===== config.mk =====
export PLATFORM = asap7
export DESIGN_NAME = retospect_bs_loader
export DESIGN_NICKNAME = d
export VERILOG_FILES = /design/src/rtl/retospect_bs_loader.sv
export SDC_FILE = /design/constraint.sdc
export NUM_CORES = 1
export LEC_CHECK = 0
export ABC_AREA = 1
export BUFFER_PORTS_ARGS = -buffer_cell BUFx2_ASAP7_75t_R
export CAP_MARGIN = 40
export CORE_UTILIZATION = 53
export CORNER = TC
export CTS_CLUSTER_DIAMETER = 20
export DETAILED_ROUTE_END_ITERATION = 6
export PLACE_DENSITY = 0.86
export SETUP_SLACK_MARGIN = 30.0
export SYNTH_ARGS = -nofsm -noshare
export SYNTH_HDL_FRONTEND = slang
export SYNTH_SLANG_ARGS = --single-unit
export TNS_END_PERCENT = 5

===== constraint.sdc =====
# times in ps, capacitances in fF
create_clock -name clk -period 567 [get_ports clk]
set_clock_uncertainty 20 [all_clocks]
set_input_delay 56.7 -clock clk [delete_from_list [all_inputs] [get_ports clk]]
set_output_delay 56.7 -clock clk [all_outputs]
set_load 1 [all_outputs]

===== src/rtl/retospect_bs_loader.sv =====
// Byte-stream configuration loader for the neurochip clockbox/CNB chain.
// Shifts bytes LSB-first, collects readback, then pulses reset_nn.
module retospect_bs_loader #(
  parameter int CHAIN_LEN     = 523,
  parameter int NN_RST_CYCLES = 2
) (
  input  logic       clk,
  input  logic       reset,
  input  logic       start,
  input  logic       abort,
  input  logic [7:0] din,
  input  logic       din_valid,
  output logic       din_ready,
  output logic       config_en,
  output logic       bs_in,
  input  logic       bs_out,
  output logic       reset_nn,
  output logic [7:0] rd_data,
  output logic       rd_valid,
  output logic       busy,
  output logic       done
);

  localparam int RW = $clog2(CHAIN_LEN + 1);
  localparam int NW = $clog2(NN_RST_CYCLES + 1);

  typedef enum logic [2:0] {
    IDLE,
    WAIT_BYTE,
    SHIFT,
    NN_RST,
    DONE
  } state_t;

  state_t        state;
  logic [RW-1:0] remaining;
  logic [3:0]    byte_bits;
  logic [7:0]    shreg;
  logic [7:0]    col;
  logic [2:0]    col_cnt;
  logic [NW-1:0] nn_cnt;
  logic [7:0]    col_next;
  logic          last_bit;

  assign col_next  = col | (8'(bs_out) << col_cnt);
  assign last_bit  = (remaining == RW'(1));

  assign din_ready = (state == WAIT_BYTE);
  assign config_en = (state == SHIFT);
  assign bs_in     = config_en & shreg[0];
  assign reset_nn  = (state == NN_RST);
  assign busy      = (state != IDLE);
  assign done      = (state == DONE);

  always_ff @(posedge clk) begin
    if (reset) begin
      state     <= IDLE;
      remaining <= '0;
      byte_bits <= '0;
      shreg     <= '0;
      col       <= '0;
      col_cnt   <= '0;
      nn_cnt    <= '0;
      rd_data   <= '0;
      rd_valid  <= 1'b0;
    end else begin
      rd_valid <= 1'b0;
      if (abort && state != IDLE) begin
        // partial readback byte is dropped
        state   <= IDLE;
        col     <= '0;
        col_cnt <= '0;
      end else begin
        unique case (state)
          IDLE: begin
            if (start && !abort) begin
              state     <= WAIT_BYTE;
              remaining <= RW'(CHAIN_LEN);
            end
          end
          WAIT_BYTE: begin
            if (din_valid) begin
              shreg     <= din;
              byte_bits <= (32'(remaining) >= 32'd8) ? 4'd8 : 4'(remaining);
              state     <= SHIFT;
            end
          end
          SHIFT: begin
            shreg     <= shreg >> 1;
            remaining <= remaining - RW'(1);
            byte_bits <= byte_bits - 4'd1;
            if (col_cnt == 3'd7 || last_bit) begin
              rd_data  <= col_next;
              rd_valid <= 1'b1;
              col      <= '0;
              col_cnt  <= '0;
            end else begin
              col     <= col_next;
              col_cnt <= col_cnt + 3'd1;
            end
            if (byte_bits == 4'd1) begin
              state <= last_bit ? NN_RST : WAIT_BYTE;
            end
            nn_cnt <= '0;
          end
          NN_RST: begin
            if (nn_cnt == NW'(NN_RST_CYCLES - 1)) begin
              state <= DONE;
            end else begin
              nn_cnt <= nn_cnt + NW'(1);
            end
          end
          DONE: state <= IDLE;
          default: state <= IDLE;
        endcase
      end
    end
  end

endmodule


### Word-level counts from Yosys, hierarchy flattened

Cells that the tools add are included.

| storage, ports and cells | value |
|---|---|
| bits of input ports | 14 |
| register bits after elaboration | 47 |

| operators by class | value |
|---|---|
| add/sub/neg operators | 4 |
| reductions and logical operators | 16 |
| shifts and indexed selects | 1 |
| order comparisons | 1 |
| bitwise operators | 4 |
| multiplexer cells | 18 |
| equal/unequal tests | 13 |

Operator list:

| cell | count |
|---|---|
| one-hot mux 10 bit (2 select lines) | 1 |
| 2-to-1 mux 8 bit | 2 |
| one-hot mux 8 bit (2 select lines) | 1 |
| 2-to-1 mux 3 bit | 5 |
| one-hot mux 3 bit (4 select lines) | 1 |
| AND reduction 3 bit | 4 |
| equality test 10 x 1 -> 1 bit (second input constant) | 1 |
| greater-or-equal comparator 10 x 4 -> 1 bit (second input constant) | 1 |
| 2-to-1 mux 10 bit | 1 |
| subtractor 10 x 1 -> 10 bit (second input constant) | 1 |
| 2-to-1 mux 4 bit | 2 |
| bitwise OR 8 bit | 1 |
| one-hot mux 4 bit (2 select lines) | 1 |
| left shift 1 x 3 -> 8 bit | 1 |
| equality test 3 x 2 -> 1 bit (second input constant) | 2 |
| equality test 3 bit (second input constant) | 2 |
| inequality test 2 bit (second input constant) | 3 |
| nonzero test 2 bit | 3 |
| equality test 4 x 1 -> 1 bit (second input constant) | 1 |
| 2-to-1 mux 2 bit | 2 |
| inequality test 2 x 1 -> 1 bit (second input constant) | 2 |
| one-hot mux 2 bit (2 select lines) | 1 |
| AND reduction 4 bit | 1 |
| subtractor 4 x 1 -> 4 bit (second input constant) | 1 |
| other kinds (14) | 16 |

### Longest topological paths before layout

Gate-level depths: netlist (run 1).

| depth | value |
|---|---|
| word-level depth | 4 |
| gate-level depth with buffers | 8 |
| mapped depth without buffers | 7 |

### Least setup slack after synthesis (run 1)

OpenSTA, ideal clock, no wires.

| path | value |
|---|---|
| path kind | reg2reg |
| from | register state[0] |
| to | register rd_data[7] |
| required time | 526.6 ps |
| data arrival time | 226.6 ps |
| path buffers | 1 |
| setup slack | 300.0 ps |
| stages on the path, launching flop included | 8 |
| cells stage by stage | DFFHQNx1 -> NAND2x2 -> NOR2x2 -> AND2x4 -> NAND2x2 -> BUFx6f -> OAI21x1 -> NOR2x2 |

| on the way | value |
|---|---|
| cells in the longest elaborated chain, start to end | 4 |

RTL lines:

| what | line | text |
|---|---|---|
| start: declaration | 35 | `state_t state;` |
| start signal: assignment | 102 | `state <= last_bit ? NN_RST : WAIT_BYTE;` |
| nonzero test 3 bit | 68 | `if (abort && state != IDLE) begin` |
| logical AND 1 bit | 68 |  |
| inverter 1 bit (no line) | -- |  |
| AND reduction 3 bit (no line) * | -- |  |
| end signal: assignment | 93 | `rd_data <= col_next;` |
| end: declaration | 18 | `output logic [7:0] rd_data,` |

Mark *: on every way between the ends. The rest lies on a longest branch, timed or not.
A chain may end at the register's enable or synchronous reset.

### Final worst setup path (run 1)

| path | value |
|---|---|
| from | register state[0] |
| to | register byte_bits[0] |

| on the way | value |
|---|---|
| cells in the longest elaborated chain, start to end | 4 |

RTL lines:

| what | line | text |
|---|---|---|
| branches (longest 4 deep; another with equality test 3 x 1 -> 1 bit) | -- |  |
| end signal: assignment | 84 | `byte_bits <= (32'(remaining) >= 32'd8) ? 4'd8 : 4'(remaining);` |
| end signal: assignment | 91 | `byte_bits <= byte_bits - 4'd1;` |
| end: declaration | 37 | `logic [3:0] byte_bits;` |

Several ways; the timed one is not identified.

==> summary.txt, run 1 <==
Pwr
  • Design Power: about 0.36 mW
  • Maximum vdd ir drop: 2060 µV
  • LEAKAGE: between 30 and 40 nW
  • Pwr/cell area: around 8300 mW/mm²

Detailed routing
  • Avg WL per Cell: ~1.4 µm
  • DR vias: 2467
  • DR DRC count: 0
  • DR iter-0 viols: 23
  • Routed vias/inst: 5.93
  • ANT nets after route: 0
  • Total wire length: 569 µm
  • DRT Pass-1 Iters: 3

CTS
  • Sink Count: 47
  • Clock root buffer: BUFx2
  • Worst-Skew Late Latency: around 58 ps
  • Setup bufs post-CTS: 0
  • Max clock buf depth: 2
  • Post_cts resized: 0
  • Depth of the CTS H-tree: 2
  • Clock-pin slew of the registers on the worst-case setup and hold paths: 45 ps
  • Total CTS buffers: 5
  • CTS tree: built
  • CTS Hold Buffers Added: 1

Timing
  • Final Setup Violations: 0
  • Fin worst setup slack: 199 ps
  • Hold Worst Slack: around 5.3 ps
  • Final hold viol count: 0
  • Min Tclk post-route: about 370 ps
  • RSZ-0062 raised after global routing: no
  • Peak Freq: between 2000 and 3000 MHz
  • Slew margin rel.: 0.562
  • Setup TNS: 0 ps
  • Final period util: 0.649
  • Slew @ Worst Pin: between 100 and 150 ps
  • Slew Viols, Final: 0

Worst hold path
  • Hold Path Class: input pin to flip-flop

Yosys
  • Syn Area/Cell: between 0.1 and 0.15 µm²
  • Unique masters post-synth: 26
  • Yosys Warn Count: 1
  • Cells after Synth: approximately 330
  • Seq/Total Area, Yosys: 0.349
  • Synth Cell Area: 39.3 µm²
  • Syn_nets: 340
  • Flops & latches, synth: between 40 and 50

Place
  • PortBufs: 28
  • GP Congestion: between 0.5 and 0.6
  • Worst slack, placed: approximately 210 ps
  • Post-DP Area: 42.1 µm²
  • Hpwl dp: approximately 450 µm
  • Dpl cells: ~400

GRT
  • Gr ovfl total: 0
  • First-pass GRT wire length: roughly 980 µm
  • Number of global-route vias before repair: about 2400
  • Largest net degree at the start of global routing: 26
  • GR Util All Layers: 0.0658

Final layout
  • Final std cells w/o fill: between 400 and 500
  • Post-route cell area: 43.3 µm²
  • Fin nets: 367
  • Final Util: 0.607
  • Share of layout cells above drive strength 1: 0.263
  • Synth-to-Final Area Change: 10.4%
  • # diodes: 0

Floorplan
  • Row Count: 31
  • Initial core utilization: 0.550
  • Io pins: 29
  • Die width: 10.6 µm
  • Die ar.: ~110 µm²
  • Die Y: ~11 µm
  • Core Footprint: 71.4 µm²

Run status
  • Status: completed

Setup path
  • CP arrival: 390 ps
  • Worst Setup Path Type: flip-flop to flip-flop
  • Worst-path maximum fanout: 25
  • Crit path capture type: flip-flop
  • Worst Path Required: 589 ps
  • Startpoint Class: flip-flop
  • R2R Setup Slk: approximately 200 ps

Run
  • Max cap viols: 0
[final timing paths]
check | cells after the start | end | start
worst min register to register | 1 | nn_cnt[1]$_SDFFE_PP0P_ | nn_cnt[1]$_SDFFE_PP0P_
worst max register to register | 7 | byte_bits[0]$_SDFFE_PP0P_ | state[0]$_SDFFE_PP0P_
worst max-delay path | 7 | byte_bits[0]$_SDFFE_PP0P_ | state[0]$_SDFFE_PP0P_
worst min-delay path | 2 | byte_bits[3]$_SDFFE_PP0P_ | reset
[layer usage]
metal / global-route usage / wire [µm] / share of wire / vias up
M3: 0.139 / 288 / 0.51 / 73
M1: - / - / - / 1078
M2: 0.136 / 222 / 0.39 / 1299
M5: 0.0185 / 16 / 0.028 / 0
M4: 0.0254 / 42 / 0.074 / 17
M7: 0 / 0 / 0 / -
M6: 0 / 0 / 0 / 0
[worst max-delay path, cell delays in order, from the launching register on]
cell and delay, ps:
DFFHQNx1 74, NAND2x2 33, NOR2x2 45, INVx4 50, AOI21x1 39, BUFx3 43
AND2x2 27, AOI21x1 11
[cells in the mapped netlist, drive strengths merged]
cell type   n  area share
DFFHQN     47        0.35
AOI211      1      0.0045
OAI21      31       0.092
OR5         1      0.0030
AOI21      26       0.077
OA21       18       0.047
AND3       14       0.031
NAND2      50        0.12
OR4         1      0.0026
XOR2        3       0.012
NOR2       38       0.089
AO21        7       0.016
XNOR2       1      0.0041
BUF        12       0.032
NOR3        2      0.0082
OR3         4      0.0089
OR2         2      0.0045
AND2       18       0.043
INV        50       0.058
[cell families (layout without fill, tap and decap cells)]
logic type,Yosys count,after routing,synth area share
AOI/OAI and AO/OA,83,83,0.236
xor gates and xnor gates,4,4,0.0163
buffers and inverters,62,90,0.0891
DFF,47,47,0.349
and+or+nand+nor,130,130,0.309
[registers in the layout, indices dropped and copies added, names as in the netlist]
name       cells
byte_bits      4
col_cnt        3
col            8
shreg          8
nn_cnt         2
state          3
remaining     10
rd_data        8
rd_valid       1
[power by group]
part / switching, mW / internal [mW] / total, mW / leakage (nW)
logic: 0.0945 / 0.0601 / 0.155 / 26.7
registers: 0.0162 / 0.129 / 0.145 / 10.4
clock network: 0.0337 / 0.0280 / 0.0617 / 1.21
total: 0.144 / 0.217 / 0.362 / 38.3
[layout by cell type, fill, tap and decap left out]
master    count
INVx3         2
AOI211x1      1
BUFx10        1
BUFx6f        1
XOR2x2        3
AO21x1        7
OAI21x1      31
AND2x4        2
NAND2x2       5
OR3x1         4
INVx2         2
OR5x1         1
NOR2x1       35
XNOR2x2       1
NOR2x2        3
AND2x2       16
AND3x1       14
BUFx24        1
NOR3x1        2
AOI21x1      26
OR2x2         2
OA21x2       18
NAND2x1      45
OR4x1         1
BUFx3         1
DFFHQNx1     47
INVx1        47
INVx4         1
BUFx2        34
[cell type report]
type	instances	area (µm²)
multi-input combinational	217	22.1
timing repair buffer	32	2.55
fill	395	28.1
tap	62	1.81
clock inverter	2	0.146
inverter	50	2.26
sequential	47	13.7
clock buffer	6	0.802
No activity file was read; power rests on OpenSTA's default activity.
==> run 2, diff against run 1 <==
- PLACE_DENSITY: 0.86 -> 0.89
- clock period: 567 -> 305 ps (I/O delays scaled with it)
==> summary.txt, run 2 (same netlist as run 1, synthesis figures left out) <==
Worst hold path
  • Hold path cells: 5
  • Hold Path Sink: rd_data[7]$_SDFFE_PP0P_
  • Worst Hold Launch: bs_out
  • Hold Path Class: input pin to flip-flop

Setup path
  • Worst R2R Path Depth: 8
  • Worst-path maximum fanout: 5
  • Reg-to-reg critical path endpoint: shreg[2]$_SDFFE_PP0P_
  • Startpoint Class: flip-flop
  • R2R Setup Slk: 25 ps
  • CP arrival: 233 ps
  • Worst Path Required: about 250 ps
  • Crit path capture type: output port
  • Worst Setup Path Type: flip-flop to output port
  • Worst r2r src: state[2]$_SDFFE_PP0P_

GRT
  • Gr ovfl total: 0
  • Number of global-route vias before repair: about 2500
  • GR Util All Layers: 0.0707
  • Largest net degree at the start of global routing: 25
  • First-pass GRT wire length: roughly 1000 µm

Pwr
  • Maximum vdd ir drop: 3750 µV
  • Combinational Power Share: 0.477
  • Clock network power share: 0.133
  • Sw Share: 0.396
  • Pwr/cell area: around 15000 mW/mm²
  • LEAKAGE: between 40 and 50 nW
  • P_int: about 0.42 mW
  • Sw power: between 0.2 and 0.3 mW
  • Sequential cell fraction of total power: 0.391

Final layout
  • Share of layout cells above drive strength 1: 0.334
  • Final Util: 0.643
  • Fin nets: approximately 400
  • Synth-to-Final Area Change: 16.9%
  • Most frequent cells in the layout: BUFx2, INVx1, DFFHQNx1
  • Largest reg by FF count: remaining
  • Largest register FFs: 10
  • Most common cell after layout, fill and taps aside: BUFx2
  • # diodes: 0

Detailed routing
  • Avg WL per Cell: around 1.4 µm
  • DR vias: about 2600
  • Routed vias/inst: about 5.9
  • Total wire length: about 610 µm
  • DR iter-0 viols: 31
  • DRT Pass-1 Iters: 3
  • DR DRC count: 0
  • ANT nets after route: 0

Timing
  • Final hold viol count: 0
  • Final Setup Violations: 0
  • Slew margin rel.: 0.692
  • Slew Viols, Final: 0
  • Final period util: 0.930
  • Setup TNS: 0 ps
  • Min Tclk post-route: 284 ps
  • RSZ-0062 raised after global routing: yes
  • Slew @ Worst Pin: slightly below 100 ps
  • Peak Freq: 3530 MHz

Floorplan
  • Die width: ~11 µm
  • Row Count: 31
  • Initial core utilization: 0.550
  • Io pins: 29
  • Die ar.: between 100 and 150 µm²
  • Core Footprint: between 70 and 80 µm²
  • Die Y: 10.6 µm

CTS
  • Max clock buf depth: 2
  • Sink Count: 47
  • Clock-pin slew of the registers on the worst-case setup and hold paths: between 40 and 50 ps
  • Worst-Skew Late Latency: around 56 ps
  • Depth of the CTS H-tree: 2
  • Total CTS buffers: 5
  • Clock root buffer: BUFx2
  • CTS tree: built

Place
  • Hpwl dp: around 440 µm
  • PortBufs: 28
  • GP Congestion: between 0.5 and 0.6

Run
  • Max cap viols: 0

Run status
  • Status: completed
run 2: what timing repair did:
| action | CTS | global route |
|---|---|---|
| cloned | 1 | 0 |
| gates resized for setup | 5 | 4 |
| pin swaps | 2 | 3 |
| hold buffers | 14 | 0 |
| setup buffers | 10 | 4 |
| endpoints found under the setup margin | 26 | 43 |
| hold endpoints to repair | 15 | 0 |
run 2: through the flow:
step           power [mW]  hold slack [ps]  instance area, µm²  instances  setup slack (ps)
6_report            0.691             2.04                45.9        445              21.4
5_1_grt             0.716             1.10                45.9        445              14.7
4_1_cts             0.683             1.51                45.3        441              19.9
3_5_place_dp        0.573             33.8                42.5        409              22.7
3_3_place_gp        0.568             32.8                42.5        409              26.5
2_1_floorplan       0.545             19.4                39.3        326              38.0
run 2: critical path: stages, from the launching register on:
cell      delay (ps)
DFFHQNx1          68
NAND2x2           24
NOR2x2            20
BUFx6f            25
AND2x2            19
BUFx2             19
run 2: worst max-delay path by stage:
stage | from | endpoint | slack, ps | cells past startpoint
floorplan | state[0]$_SDFFE_PP0P_ | rd_data[7]$_SDFFE_PP0P_ | 38 | 7
global placement | remaining[4]$_SDFFE_PP0P_ | rd_data[7]$_SDFFE_PP0P_ | 26 | 7
detailed placement | remaining[4]$_SDFFE_PP0P_ | rd_data[7]$_SDFFE_PP0P_ | 23 | 7
CTS | state[0]$_SDFFE_PP0P_ | shreg[0]$_SDFFE_PP0P_ | 20 | 8
global route | state[2]$_SDFFE_PP0P_ | remaining[9]$_SDFFE_PP0P_ | 15 | 7
finish | state[0]$_SDFFE_PP0P_ | bs_in | 21 | 5
run 2: area by class of cell:
| type | instances | area (µm²) |
|---|---|---|
| Sequential cell | 47 | 13.7 |
| Fill cell | 370 | 25.5 |
| Multi-Input combinational cell | 217 | 22.4 |
| Timing Repair Buffer | 62 | 5.04 |
| Clock buffer | 7 | 0.685 |
| Inverter | 50 | 2.27 |
| Tap cell | 62 | 1.81 |
run 2: per-layer routing:
metal	GRT usage	vias up	routed length, µm
M1	-	1137	-
M2	0.158	1401	242
M3	0.147	93	307
M4	0.0214	14	52
M5	0.0155	0	12
M6	0	0	0
M7	0	-	0
run 2: power groups by stage:
stage | Combinational (mW) | Clock (mW) | Sequential (mW)
after global placement | 0.289 | 0 | 0.279
final | 0.329 | 0.0917 | 0.270
after CTS | 0.320 | 0.0930 | 0.270
after floorplan | 0.270 | 0 | 0.275
after global routing | 0.345 | 0.0983 | 0.272
after detailed placement | 0.293 | 0 | 0.280
